### src/rtl/input_conditioner.sv
// Per-bit raw-input conditioner: two-flop synchroniser, stable-count debouncer,
// registered clean level plus single-cycle rise/fall strobes.
//
// Per-bit debounce state (implicit, no state register):
//   state    | meaning
//   IDLE     | sync2 == level, counter held at 0
//   COUNTING | sync2 != level, counter advancing toward terminal count
module input_conditioner #(
    parameter int width         = 10,
    parameter int stable_cycles = 4
) (
    input  logic             clk,
    input  logic             rst_n,
    input  logic [width-1:0] raw,
    output logic [width-1:0] level,
    output logic [width-1:0] rise,
    output logic [width-1:0] fall
);

    localparam int CNT_W_RAW = $clog2(stable_cycles + 1);
    localparam int CNT_W     = (CNT_W_RAW < 1) ? 1 : CNT_W_RAW;
    localparam logic [CNT_W-1:0] TERM = CNT_W'(stable_cycles - 1);

    logic [width-1:0] sync1_q, sync1_d;
    logic [width-1:0] sync2_q, sync2_d;
    logic [width-1:0] level_q, level_d;
    logic [width-1:0] rise_q,  rise_d;
    logic [width-1:0] fall_q,  fall_d;
    logic [CNT_W-1:0] cnt_q [width];
    logic [CNT_W-1:0] cnt_d [width];

    always_comb begin
        sync1_d = raw;
        sync2_d = sync1_q;
        level_d = level_q;
        rise_d  = '0;
        fall_d  = '0;
        for (int i = 0; i < width; i++) begin
            cnt_d[i] = '0;
            if (sync2_q[i] != level_q[i]) begin
                if (cnt_q[i] == TERM) begin
                    level_d[i] = sync2_q[i];
                    rise_d[i]  = sync2_q[i];
                    fall_d[i]  = ~sync2_q[i];
                end else begin
                    cnt_d[i] = cnt_q[i] + CNT_W'(1);
                end
            end
        end
    end

    always_ff @(posedge clk) begin
        if (!rst_n) begin
            sync1_q <= '0;
            sync2_q <= '0;
            level_q <= '0;
            rise_q  <= '0;
            fall_q  <= '0;
            for (int i = 0; i < width; i++) begin
                cnt_q[i] <= '0;
            end
        end else begin
            sync1_q <= sync1_d;
            sync2_q <= sync2_d;
            level_q <= level_d;
            rise_q  <= rise_d;
            fall_q  <= fall_d;
            for (int i = 0; i < width; i++) begin
                cnt_q[i] <= cnt_d[i];
            end
        end
    end

    assign level = level_q;
    assign rise  = rise_q;
    assign fall  = fall_q;

endmodule

### config.mk
export PLATFORM = ihp-sg13g2
export DESIGN_NAME = input_conditioner
export DESIGN_NICKNAME = d
export VERILOG_FILES = /design/src/rtl/input_conditioner.sv
export SDC_FILE = /design/constraint.sdc
export NUM_CORES = 1
export LEC_CHECK = 0
export BUFFER_PORTS_ARGS = -buffer_cell sg13g2_buf_2
export CAP_MARGIN = 25
export CORE_MARGIN = 20
export CORE_UTILIZATION = 56
export DETAILED_ROUTE_END_ITERATION = 7
export PLACE_DENSITY_LB_ADDON = 0.1
export SETUP_SLACK_MARGIN = 0.02
export SLEW_MARGIN = 20
export SYNTH_ARGS = -nofsm -noshare
export SYNTH_HDL_FRONTEND = slang
export SYNTH_SLANG_ARGS = --single-unit
export TNS_END_PERCENT = 5
### constraint.sdc
create_clock -name clk -period 0.8 [get_ports clk]
set_clock_uncertainty 0.1 [all_clocks]
set_input_delay 0.12 -clock clk [delete_from_list [all_inputs] [get_ports clk]]
set_output_delay 0.12 -clock clk [all_outputs]
set_load 0.02 [all_outputs]
# == Yosys cells after proc, flatten, opt, wreduce, memory -nomap -nowiden ==
# Memory sizes are Yosys's and may differ from the RTL's.
# Index checks and enable logic that the tools add are counted.
# totals
regBits,50
n_memories,1
ram_bits,30
in_bits,12
output_inout_bits,30
# classes
reduce_logical,20
add_sub_neg,10
mux,32
n_eq_ne,20
bitwise_logic,20
# memory_table
name,depth,word_bits,rd,rd_clocked_by_memory_dff,wr,line_no,source
cnt_q,10,3,10,0,10,29,logic [CNT_W-1:0] cnt_q [width];
# ops
cell,count
2-to-1 mux 3 bit,30
"adder 3 x 1 -> 3 bit, second input constant",10
"== test 3 x 2 -> 1 bit, second input constant",10
AND reduction 3 bit,10
AND reduction 2 bit,10
!= test 1 bit,10
NOT 1 bit,10
bitwise OR 1 bit,10
2-to-1 mux 1 bit,2

# == Logic depth before layout (Yosys ltp) ==
# Gate-level depths: netlist (run 1).
# depth
ltp_word,4
mapped_depth,3
depth_no_buf,2

# == Worst setup path after synthesis (run 1) ==
# OpenSTA, ideal clock, no wires.
# synth_timing
path_kind,flip-flop to flip-flop
from,reg level_q[6] (netlist: level[6])
to,mem cnt_q[6][2] (netlist bit)
synth_period_minus_slack_ps,731
slack_ps,69
path_stages_with_launch,3
t_arrival_ps,492
path_cell_list,dfrbpq_1 xnor2_1 nor4_1
# synth_lines
element,line_no,source
"start, declared",26,"logic [width-1:0] level_q, level_d;"
"start signal, assigned",65,level_q <= level_d;
"end, declared",29,

# == Worst setup path in the final report (run 1) ==
# layout_timing
from,reg level_q[7] (netlist: level[7])
to,out level[7]
# layout_lines
element,line_no,source
"end, declared",15,"output logic [width-1:0] level,"
# No word-level cell between the ends.

==> results of run 1 <==
-- cells by family (layout without fill, tap and decap cells) --
kind of cell,count (synthesis),after routing,synth area share [%]
buffers and inverters,40,143,6.41
DFF,80,80,66.9
other,1,80,0.124
and+or+nand+nor,110,110,18.6
muxes,10,10,3.10
xor gates and xnor gates,20,20,4.95
-- stage by stage --
| stage | hold WS, ns | setup TNS [ns] | cells |
|---|---|---|---|
| 2_1_floorplan | 0.111 | 0 | 340 |
| 3_3_place_gp | 0.150 | -0.0447 | 408 |
| 3_5_place_dp | 0.151 | -0.118 | 408 |
| 4_1_cts | -0.102 | -1.37 | 440 |
| 5_1_grt | -0.107 | -2.75 | 443 |
| 6_report | -0.0932 | -0.886 | 443 |
-- layer usage --
metal / vias to the layer above / routed length (um) / global-route usage (%)
Metal4: 0 / 53 / 0
Metal3: 16 / 3130 / 8.03
Metal2: 862 / 4980 / 16.0
Metal1: 1214 / - / -
Metal5: - / 0 / 0
-- how the worst max path moves through the flow --
stage / from / end / depth (start not counted)
after floorplan: level[6]$_SDFFE_PN0P_ / cnt_q[6][2]$_SDFF_PP0_ / 2
after global placement: rst_n / fall[0]$_SDFF_PN0_ / 5
after detailed placement: rst_n / cnt_q[6][1]$_SDFF_PP0_ / 5
after CTS: level[7]$_SDFFE_PN0P_ / level[7] / 2
after global routing: level[7]$_SDFFE_PN0P_ / level[7] / 2
final: level[7]$_SDFFE_PN0P_ / level[7] / 2
-- critical path: stages (launching register included) --
cell and delay (ns):
dfrbpq_2 0.19, buf_8 0.07, buf_8 0.07
-- sequential cells by signal (all words and copies together), names as in the netlist --
| name | count |
|---|---|
| cnt_q | 30 |
| fall | 10 |
| level | 10 |
| rise | 10 |
| sync1_q | 10 |
| sync2_q | 10 |
-- report_power, final --
part           internal, mW  total, mW  switching, mW
Combinational         0.124      0.254          0.129
Sequential             5.48       5.50         0.0235
Clock                  1.50       2.44          0.937
Total                  7.11       8.20           1.09
-- cells in the final DEF, fill, tap and decap left out, drive strengths merged --
cell,count
mux2,10
buf,100
dlygate4sd3,12
xnor2,20
dfrbpq,80
nand3b,10
inv,31
nor3,20
tiehi,80
and2,50
nor4,30
-- area by class of cell --
| class | count | area [um^2] | share of cell area [%] |
|---|---|---|---|
| tie cells | 80 | 581 | 7.25 |
| inverters | 31 | 181 | 2.27 |
| repair buffers | 95 | 1230 | 15.4 |
| clock buffers | 17 | 392 | 4.89 |
| flip-flops and latches | 80 | 3950 | 49.4 |
| multi-input cells | 140 | 1670 | 20.8 |
-- synthesized netlist by cell type --
library cell | instances | area [um^2]
and2_1 | 50 | 454
buf_4 | 2 | 29.0
buf_8 | 7 | 165
dfrbpq_1 | 80 | 3920
inv_1 | 30 | 163
inv_8 | 1 | 18.1
mux2_1 | 10 | 181
nand3b_1 | 10 | 127
nor3_1 | 20 | 181
nor4_1 | 30 | 327
tiehi | 1 | 7.26
xnor2_1 | 20 | 290
-- timing repair --
item | CTS | global route
pin swaps | 8 | 7
endpoints found under the hold margin | 26 | 14
setup endpoints to repair | 36 | 62
gates resized for setup | 30 | 20
setup buffers | 3 | 3
==> flow_metrics.env, run 1 <==
export IMPL_die_area_um2=20300
export IMPL_die_h_um=142
export IMPL_antenna_found_initial=0
export IMPL_clockBufferDepth=2
export IMPL_worst_hold_slack_ns=-0.0932
export IMPL_path_clk_slew_ns=0.03
export IMPL_cp_required_ns=0.58
export IMPL_num_io_pins=42
export IMPL_routed_wl_um=8150
export IMPL_netlist_instances=261
export IMPL_gr_total_overflow=0
export IMPL_min_from="rst_n"
export IMPL_start_util_pct=58.6
export IMPL_worst_setup_path_type="reg2out"
export IMPL_die_w_um=142
export IMPL_setup_viol=32
export IMPL_drc_errors=0
export IMPL_slew_limit_headroom_pct=91.9
export IMPL_num_fill_cells=370
export IMPL_drv_fanout=1
export IMPL_finalPower_mw=8.20
export IMPL_tightest_slew_ns=0.203
export IMPL_leakage_nw=187
export IMPL_cts_tree="done"
export IMPL_finalCritPeriodShare_pct=110
export IMPL_via_per_inst=4.72
export IMPL_status="complete, but fails checks"
export IMPL_finalNetCount=457
export IMPL_row_count=26
export IMPL_drive_above_1_share_pct=23.3
export IMPL_dp_hpwl_um=5800
export IMPL_core_area_um2=10000
export IMPL_fmax_ghz=1.13
export IMPL_clockRootBuffer="buf_4"
export IMPL_drt_iter0_drc=84
export IMPL_grt_max_degree=17
export IMPL_synth_seq_cells=80
export IMPL_post_dp_cell_area_um2=6980
export IMPL_num_vias=2092
export IMPL_dp_slack_ns=-0.0195
export IMPL_ys_types=12
export IMPL_timing_rr_end="level[4]$_SDFFE_PN0P_"
export IMPL_antenna_left=0
export IMPL_wire_per_inst_um=18.4
export IMPL_synth_area_um2=5860
export IMPL_cts_buffers=17
export IMPL_critPathArrivalTime_ns=0.66
export IMPL_cts_hold_buf=12
export IMPL_seq_area_frac_synth_pct=66.9
export IMPL_fin_util_pct=80.1
export IMPL_synth_avg_cell_area_um2=22.5
export IMPL_fin_area_um2=8010
export IMPL_ys_warn_count=1
export IMPL_post_route_min_period_ns=0.882
export IMPL_cp_max_fo=2
export IMPL_grt_pass1_vias=2141
export IMPL_n_antenna_cell=0
export IMPL_syn_to_final_growth_pct=36.6
export IMPL_power_density_nw_per_um2=1020
export IMPL_grt_use_total_pct=5.75
export IMPL_r2r_start="cnt_q[4][2]$_SDFF_PP0_"
export IMPL_whs_endpoint="cnt_q[1][0]$_SDFF_PP0_"
export IMPL_htree_num_levels=4
export IMPL_dr_pass1_iters=5
export IMPL_hold_path_class="in2reg"
export IMPL_r2r_cells=3
export IMPL_port_buffers=41
export IMPL_gp_congestion=0.506
export IMPL_ir_drop_mv=14.1
export IMPL_finalHoldViolations=14
export IMPL_grt_setup_unrepaired="yes"
export IMPL_clk_latency_ns=0.33
export IMPL_grt_pass1_wl_um=12700
export IMPL_final_max_slew_viol_count=0
export IMPL_clock_sinks=80
export IMPL_ff2ff_setup_slack_ns=-0.02
export IMPL_cp_end_kind="output port"
export IMPL_setup_slack_ns=-0.0820
export IMPL_n_tap_cell=0
export IMPL_cp_start_kind="flop"
export IMPL_min_path_cells=3
export IMPL_drv_cap=0
export IMPL_violations="negative hold slack, max-fanout violations, negative setup slack"
Note: power is estimated with default switching activity, not from simulation.
==> inputs of run 2 (changes only) <==
CORE_UTILIZATION = 61   (was 56)
clock period = 1.1 ns   (was 0.8 ns; I/O delays follow)
==> run 2 against run 1 <==
Compared with the run above: the run ends with max-fanout violations unresolved; clock power is 27% lower; design area is 8.8% lower; count of clock-buffer cells in the layout stayed put; highest routed layer unchanged; flip-flop and latch count is the same; largest cell class unchanged; non-clock buffer count shrank 29; global-route usage up 0.13 points; worst hold slack improved by 0.17 ns; critical path depth is 1 lower; core utilization fell by 0.79 points.
==> flow_metrics.env, run 2 (synthesis gave the netlist of run 1 again) <==
export IMPL_drv_fanout=1
export IMPL_routed_wl_um=7540
export IMPL_cts_buffers=17
export IMPL_drive_above_1_share_pct=15.2
export IMPL_seqCellArea_um2=3920
export IMPL_slew_limit_headroom_pct=92.3
export IMPL_htree_num_levels=4
export IMPL_fin_util_pct=79.3
export IMPL_clkPwrFrac_pct=30.0
export IMPL_start_util_pct=63.7
export IMPL_die_h_um=138
export IMPL_drc_errors=0
export IMPL_use_metal3_pct=7.51
export IMPL_power_switching_uw=788
export IMPL_violations="max-fanout violations"
export IMPL_critPathArrivalTime_ns=0.69
export IMPL_dr_pass1_iters=4
export IMPL_path_clk_slew_ns=0.03
export IMPL_num_io_pins=42
export IMPL_finalHoldViolations=0
export IMPL_tightest_slew_ns=0.193
export IMPL_clockBufferDepth=2
export IMPL_ir_drop_mv=6.69
export IMPL_clock_sinks=80
export IMPL_n_tap_cell=0
export IMPL_crit_family="flip-flops"
export IMPL_cp_end_kind="output port"
export IMPL_die_w_um=138
export IMPL_multi_input_area_um2=1560
export IMPL_gr_usage_metal4_pct=0
export IMPL_n_antenna_cell=0
export IMPL_clk_latency_ns=0.33
export IMPL_leakage_nw=161
export IMPL_via_per_inst=4.63
export IMPL_num_vias=1918
export IMPL_cts_tree="done"
export IMPL_netSwitchingFraction_pct=13.3
export IMPL_worst_setup_path_type="reg2out"
export IMPL_drv_cap=0
export IMPL_cts_setup_buffers=0
export IMPL_die_area_um2=19100
export IMPL_place_inst=387
export IMPL_finalCritPeriodShare_pct=87.1
export IMPL_cp_start_kind="flop"
export IMPL_grt_max_degree=17
export IMPL_cp_required_ns=0.83
export IMPL_antenna_found_initial=0
export IMPL_cp_cell_sequence="buf_2"
export IMPL_num_fill_cells=367
export IMPL_dp_hpwl_um=5620
export IMPL_internal_power_mw=5.14
export IMPL_status="complete, but fails checks"
export IMPL_worst_hold_slack_ns=0.0723
export IMPL_clockRootBuffer="buf_4"
export IMPL_fin_area_um2=7300
export IMPL_slowest_delay_ns=0.23
export IMPL_gp_congestion=0.526
export IMPL_drt_iter0_drc=58
export IMPL_metal2_usage_pct=17.3
export IMPL_post_route_min_period_ns=0.958
export IMPL_grt_pass1_wl_um=12300
export IMPL_wire_per_inst_um=18.2
export IMPL_gr_total_overflow=0
export IMPL_stdcell_count=414
export IMPL_hold_path_class="in2reg"
export IMPL_regMostFlops="cnt_q"
export IMPL_setup_viol=0
export IMPL_finalNetCount=428
export IMPL_power_density_nw_per_um2=812
export IMPL_final_max_slew_viol_count=0
export IMPL_mostFrequentLayoutCells="dfrbpq_1 (80), tiehi (80), and2_1 (50), buf_2 (44)"
export IMPL_syn_to_final_growth_pct=24.5
export IMPL_cts_hold_buf=10
export IMPL_grt_setup_unrepaired="no"
export IMPL_cp_slowest_cell="dfrbpq_1"
export IMPL_combPwrFrac_pct=2.5
export IMPL_antenna_left=0
export IMPL_busiest_layer="Metal2"
export IMPL_row_count=25
export IMPL_finalSetupTns_ns=0
export IMPL_core_area_um2=9210
export IMPL_cts_resized=0
export IMPL_port_buffers=41
export IMPL_fmax_ghz=1.04
export IMPL_grt_pass1_vias=2032
export IMPL_largest_register_ffs=30
export IMPL_seqPwrFrac_pct=67.4
export IMPL_post_dp_cell_area_um2=6740
export IMPL_cp_max_fo=5
export IMPL_grt_use_total_pct=5.88
export IMPL_cp_buffers_inverters=1
## run 2: worst paths after layout
kind | end | cells past startpoint | startpoint | slack [ns]
max | level[8] | 1 | level[8]$_SDFFE_PN0P_ | 0.14
min | level[9]$_SDFFE_PN0P_ | 3 | rst_n | 0.07
min reg2reg | sync2_q[7]$_SDFF_PN0_ | 1 | sync1_q[7]$_SDFF_PN0_ | 0.16
max reg2reg | rise[0]$_SDFF_PN0_ | 2 | cnt_q[0][0]$_SDFF_PP0_ | 0.31
## run 2: worst min-delay path: cells and delay by family
family	cells	cell delay [ns]
buf+inv	1	0.11
mux	1	0.10
simple gates	1	0.09
## run 2: area by class of cell
| class | count | share of cell area, % |
|---|---|---|
| Multi-Input combinational cell | 140 | 21.4 |
| Inverter | 31 | 2.49 |
| Timing Repair Buffer | 66 | 9.12 |
| Tie cell | 80 | 7.95 |
| Sequential cell | 80 | 53.7 |
| Clock buffer | 17 | 5.37 |
## run 2: routing by layer
metal / share of wire, % / routed length, um / vias up
Metal4: 0.45 / 34 / 0
Metal1: - / - / 1160
Metal2: 62 / 4660 / 747
Metal3: 38 / 2840 / 11
Metal5: 0 / 0 / -
## run 2: power by group through the flow
stage,Sequential [mW],Clock (mW),Combinational (mW)
global route,4.00,1.92,0.169
CTS,4.00,1.81,0.145
floorplan,4.03,0,0.108
detailed placement,4.04,0,0.123
global placement,4.04,0,0.119
finish,4.00,1.78,0.150
## run 2: metrics by stage
stage | power, mW | worst slack, ns
detailed placement | 4.16 | 0.117
finish | 5.93 | 0.142
floorplan | 4.14 | 0.369
global route | 6.09 | 0.0846
global placement | 4.15 | 0.143
CTS | 5.96 | 0.120
==> inputs of run 3 (changes only) <==
ABC_AREA = 1   (was not set)
==> run 3 against run 2 <==
Compared with the run above: the flow still finishes with violations (max-fanout violations); global-route usage grew 0.54 points; clock power barely moved; synthesized cell count rose by 25%; die area grew 0.27%; worst setup slack worse by 0.0037 ns; flip-flop and latch count is the same; total power increased by 0.15%; core utilization is 0.57 points higher; count of clock-buffer cells in the layout did not move; sequential share of layout area is 0.65 points lower; area after synthesis is 0.37% higher; non-clock buffer count fell by 7; critical path type is now in2reg.
==> flow_metrics.env, run 3 <==
export IMPL_cp_common_cell="dlygate4sd3_1"
export IMPL_wire_per_inst_um=17.7
export IMPL_cts_setup_buffers=0
export IMPL_path_clk_slew_ns=0.03
export IMPL_seq_area_frac_synth_pct=66.6
export IMPL_ys_flop_type="dfrbpq_1"
export IMPL_grt_pass1_wl_um=13500
export IMPL_fin_area_um2=7390
export IMPL_dp_hpwl_um=6280
export IMPL_synth_seq_cells=80
export IMPL_crit_path_start="raw[2]"
export IMPL_power_switching_uw=801
export IMPL_hold_path_class="in2reg"
export IMPL_start_util_pct=63.6
export IMPL_min_from="rst_n"
export IMPL_largest_register_ffs=30
export IMPL_die_w_um=138
export IMPL_timing_rr_end="level[6]$_SDFFE_PN0P_"
export IMPL_muxShareOfSynthArea_pct=0
export IMPL_whs_endpoint="level[6]$_SDFFE_PN0P_"
export IMPL_drc_errors=0
export IMPL_die_area_um2=19100
export IMPL_dp_slack_ns=0.0530
export IMPL_cp_cell_sequence="dlygate4sd3_1 -> buf_2 -> nand2_1 -> dlygate4sd3_1 -> inv_1"
export IMPL_ff2ff_setup_slack_ns=0.30
export IMPL_synth_compound_area_share_pct=2.47
export IMPL_ir_drop_mv=5.57
export IMPL_internal_power_mw=5.14
export IMPL_cts_resized=0
export IMPL_seqPwrFrac_pct=67.3
export IMPL_yosysMostFrequentCell="dfrbpq_1"
export IMPL_final_max_slew_viol_count=0
export IMPL_power_density_nw_per_um2=804
export IMPL_post_dp_cell_area_um2=6800
export IMPL_grt_max_degree=17
export IMPL_dr_pass1_iters=4
export IMPL_stdcell_count=477
export IMPL_combPwrFrac_pct=2.7
export IMPL_grt_setup_unrepaired="no"
export IMPL_num_fill_cells=373
export IMPL_drive_above_1_share_pct=16.6
export IMPL_setup_slack_ns=0.138
export IMPL_violations="max-fanout violations"
export IMPL_htree_num_levels=4
export IMPL_gp_congestion=0.511
export IMPL_cp_max_fo=1
export IMPL_synth_top_area_share_pct=66.6
export IMPL_clockBufferDepth=2
export IMPL_synth_top_area_cell="dfrbpq_1"
export IMPL_finalHoldViolations=0
export IMPL_synth_avg_cell_area_um2=18.0
export IMPL_clockRootBuffer="buf_4"
export IMPL_antenna_found_initial=0
export IMPL_core_area_um2=9250
export IMPL_synthTopCellsByArea="dfrbpq_1 (67%), nand2_1 (8.6%), nor2_1 (6.2%)"
export IMPL_mostFrequentLayoutCells="dfrbpq_1 (80), tiehi (80), nand2_1 (70), nor2_1 (50), inv_1 (50)"
export IMPL_clk_latency_ns=0.33
export IMPL_leakage_nw=162
export IMPL_drt_iter0_drc=137
export IMPL_setup_viol=0
export IMPL_r2r_cells=5
export IMPL_drv_cap=0
export IMPL_synth_comb_area_leader="simple AND/OR/NAND/NOR gates"
export IMPL_grt_pass1_vias=2258
export IMPL_antenna_left=0
export IMPL_tightest_slew_ns=0.194
export IMPL_post_route_min_period_ns=0.962
export IMPL_slew_limit_headroom_pct=92.3
export IMPL_cp_start_kind="input pin"
export IMPL_finalNetCount=491
export IMPL_worst_setup_path_type="in2reg"
export IMPL_gr_total_overflow=0
export IMPL_cp_required_ns=1.22
export IMPL_netlist_instances=326
export IMPL_finalSetupTns_ns=0
export IMPL_n_antenna_cell=0
export IMPL_row_count=25
export IMPL_min_path_cells=3
export IMPL_via_per_inst=4.74
export IMPL_ys_warn_count=1
export IMPL_clock_sinks=80
export IMPL_syn_to_final_growth_pct=25.6
export IMPL_port_buffers=41
export IMPL_slowest_delay_ns=0.40
export IMPL_num_io_pins=42
export IMPL_num_vias=2263
export IMPL_clkPwrFrac_pct=30.0
export IMPL_r2r_start="cnt_q[6][0]$_SDFF_PP0_"
export IMPL_cts_tree="done"
export IMPL_routed_wl_um=8440
export IMPL_synth_simple_gate_area_share_pct=24.4
export IMPL_fmax_ghz=1.04
export IMPL_grt_use_total_pct=6.42
export IMPL_critPathArrivalTime_ns=1.08
export IMPL_cp_end_kind="flop"
export IMPL_drv_fanout=1
export IMPL_n_tap_cell=0
export IMPL_synth_xor_area_share_pct=0
export IMPL_die_h_um=138
export IMPL_ys_types=13
export IMPL_netSwitchingFraction_pct=13.5
export IMPL_place_inst=448
export IMPL_finalCritPeriodShare_pct=87.4
export IMPL_status="complete, but fails checks"
export IMPL_regMostFlops="cnt_q"
export IMPL_cts_buffers=17
export IMPL_synth_area_um2=5880
export IMPL_cts_hold_buf=12
export IMPL_synth_commonest_cells="dfrbpq_1 (80), nand2_1 (70), inv_1 (50), nor2_1 (50)"
export IMPL_cp_slowest_cell="dlygate4sd3_1"
-- run 3: cell count changes in the layout (fill, tap and decap cells not counted), sizes merged, moves of 20 or more --
| cell | delta |
|---|---|
| nand2 | +80 |
| and2 | -50 |
| nor2 | +50 |
| nor4 | -30 |
| inv | +20 |
| nand3 | +20 |
| nor2b | +20 |
| xnor2 | -20 |
-- run 3: per-layer routing --
metal / wire length [um] / track usage (%)
Metal5: 0 / 0
Metal2: 4890 / 18.1
Metal4: 322 / 0
Metal3: 3230 / 8.75
-- run 3: per-stage QoR --
step | hold WS [ns] | power (mW) | utilization, %
floorplan | 0.141 | 4.13 | -
global placement | 0.144 | 4.15 | 73.5
detailed placement | 0.145 | 4.16 | 73.5
CTS | 0.0102 | 5.96 | 79.8
global route | 0.0218 | 6.10 | 79.8
finish | 0.0340 | 5.94 | 79.8
-- run 3: logic make-up after synthesis --
| group | count (synthesis) |
|---|---|
| AND/OR/NAND/NOR | 180 |
| other | 1 |
| flip-flops | 80 |
| AO/OA/AOI/OAI | 10 |
| buffers and inverters | 55 |
-- run 3: area by class of cell --
| type | instances | area [um^2] | area share (%) |
|---|---|---|---|
| multi-input cells | 190 | 1580 | 21.4 |
| tie cells | 80 | 581 | 7.86 |
| inverters | 51 | 307 | 4.15 |
| clock buffers | 17 | 392 | 5.30 |
| repair buffers | 59 | 611 | 8.28 |
| flip-flops and latches | 80 | 3920 | 53.0 |
-- run 3: how the worst max path moves through the flow --
| stage | endpoint | slack (ns) |
|---|---|---|
| 2_1_floorplan | cnt_q[6][1]$_SDFF_PP0_ | 0.38 |
| 3_3_place_gp | level[4]$_SDFFE_PN0P_ | 0.12 |
| 3_5_place_dp | level[8]$_SDFFE_PN0P_ | 0.05 |
| 4_1_cts | level[8] | 0.15 |
| 5_1_grt | level[3] | 0.12 |
| 6_report | sync1_q[2]$_SDFF_PN0_ | 0.14 |
-- run 3: worst max-delay path: cells and delay by family --
family                 cells  cell delay [ns]
buffers and inverters      4             0.86
and+or+nand+nor            1             0.06
-- run 3: power by group through the flow --
stage / Sequential [mW] / Clock [mW] / Combinational [mW]
4_1_cts: 3.99 / 1.82 / 0.152
5_1_grt: 3.99 / 1.92 / 0.183
6_report: 3.99 / 1.78 / 0.161
3_5_place_dp: 4.03 / 0 / 0.125
2_1_floorplan: 4.03 / 0 / 0.102
3_3_place_gp: 4.03 / 0 / 0.121
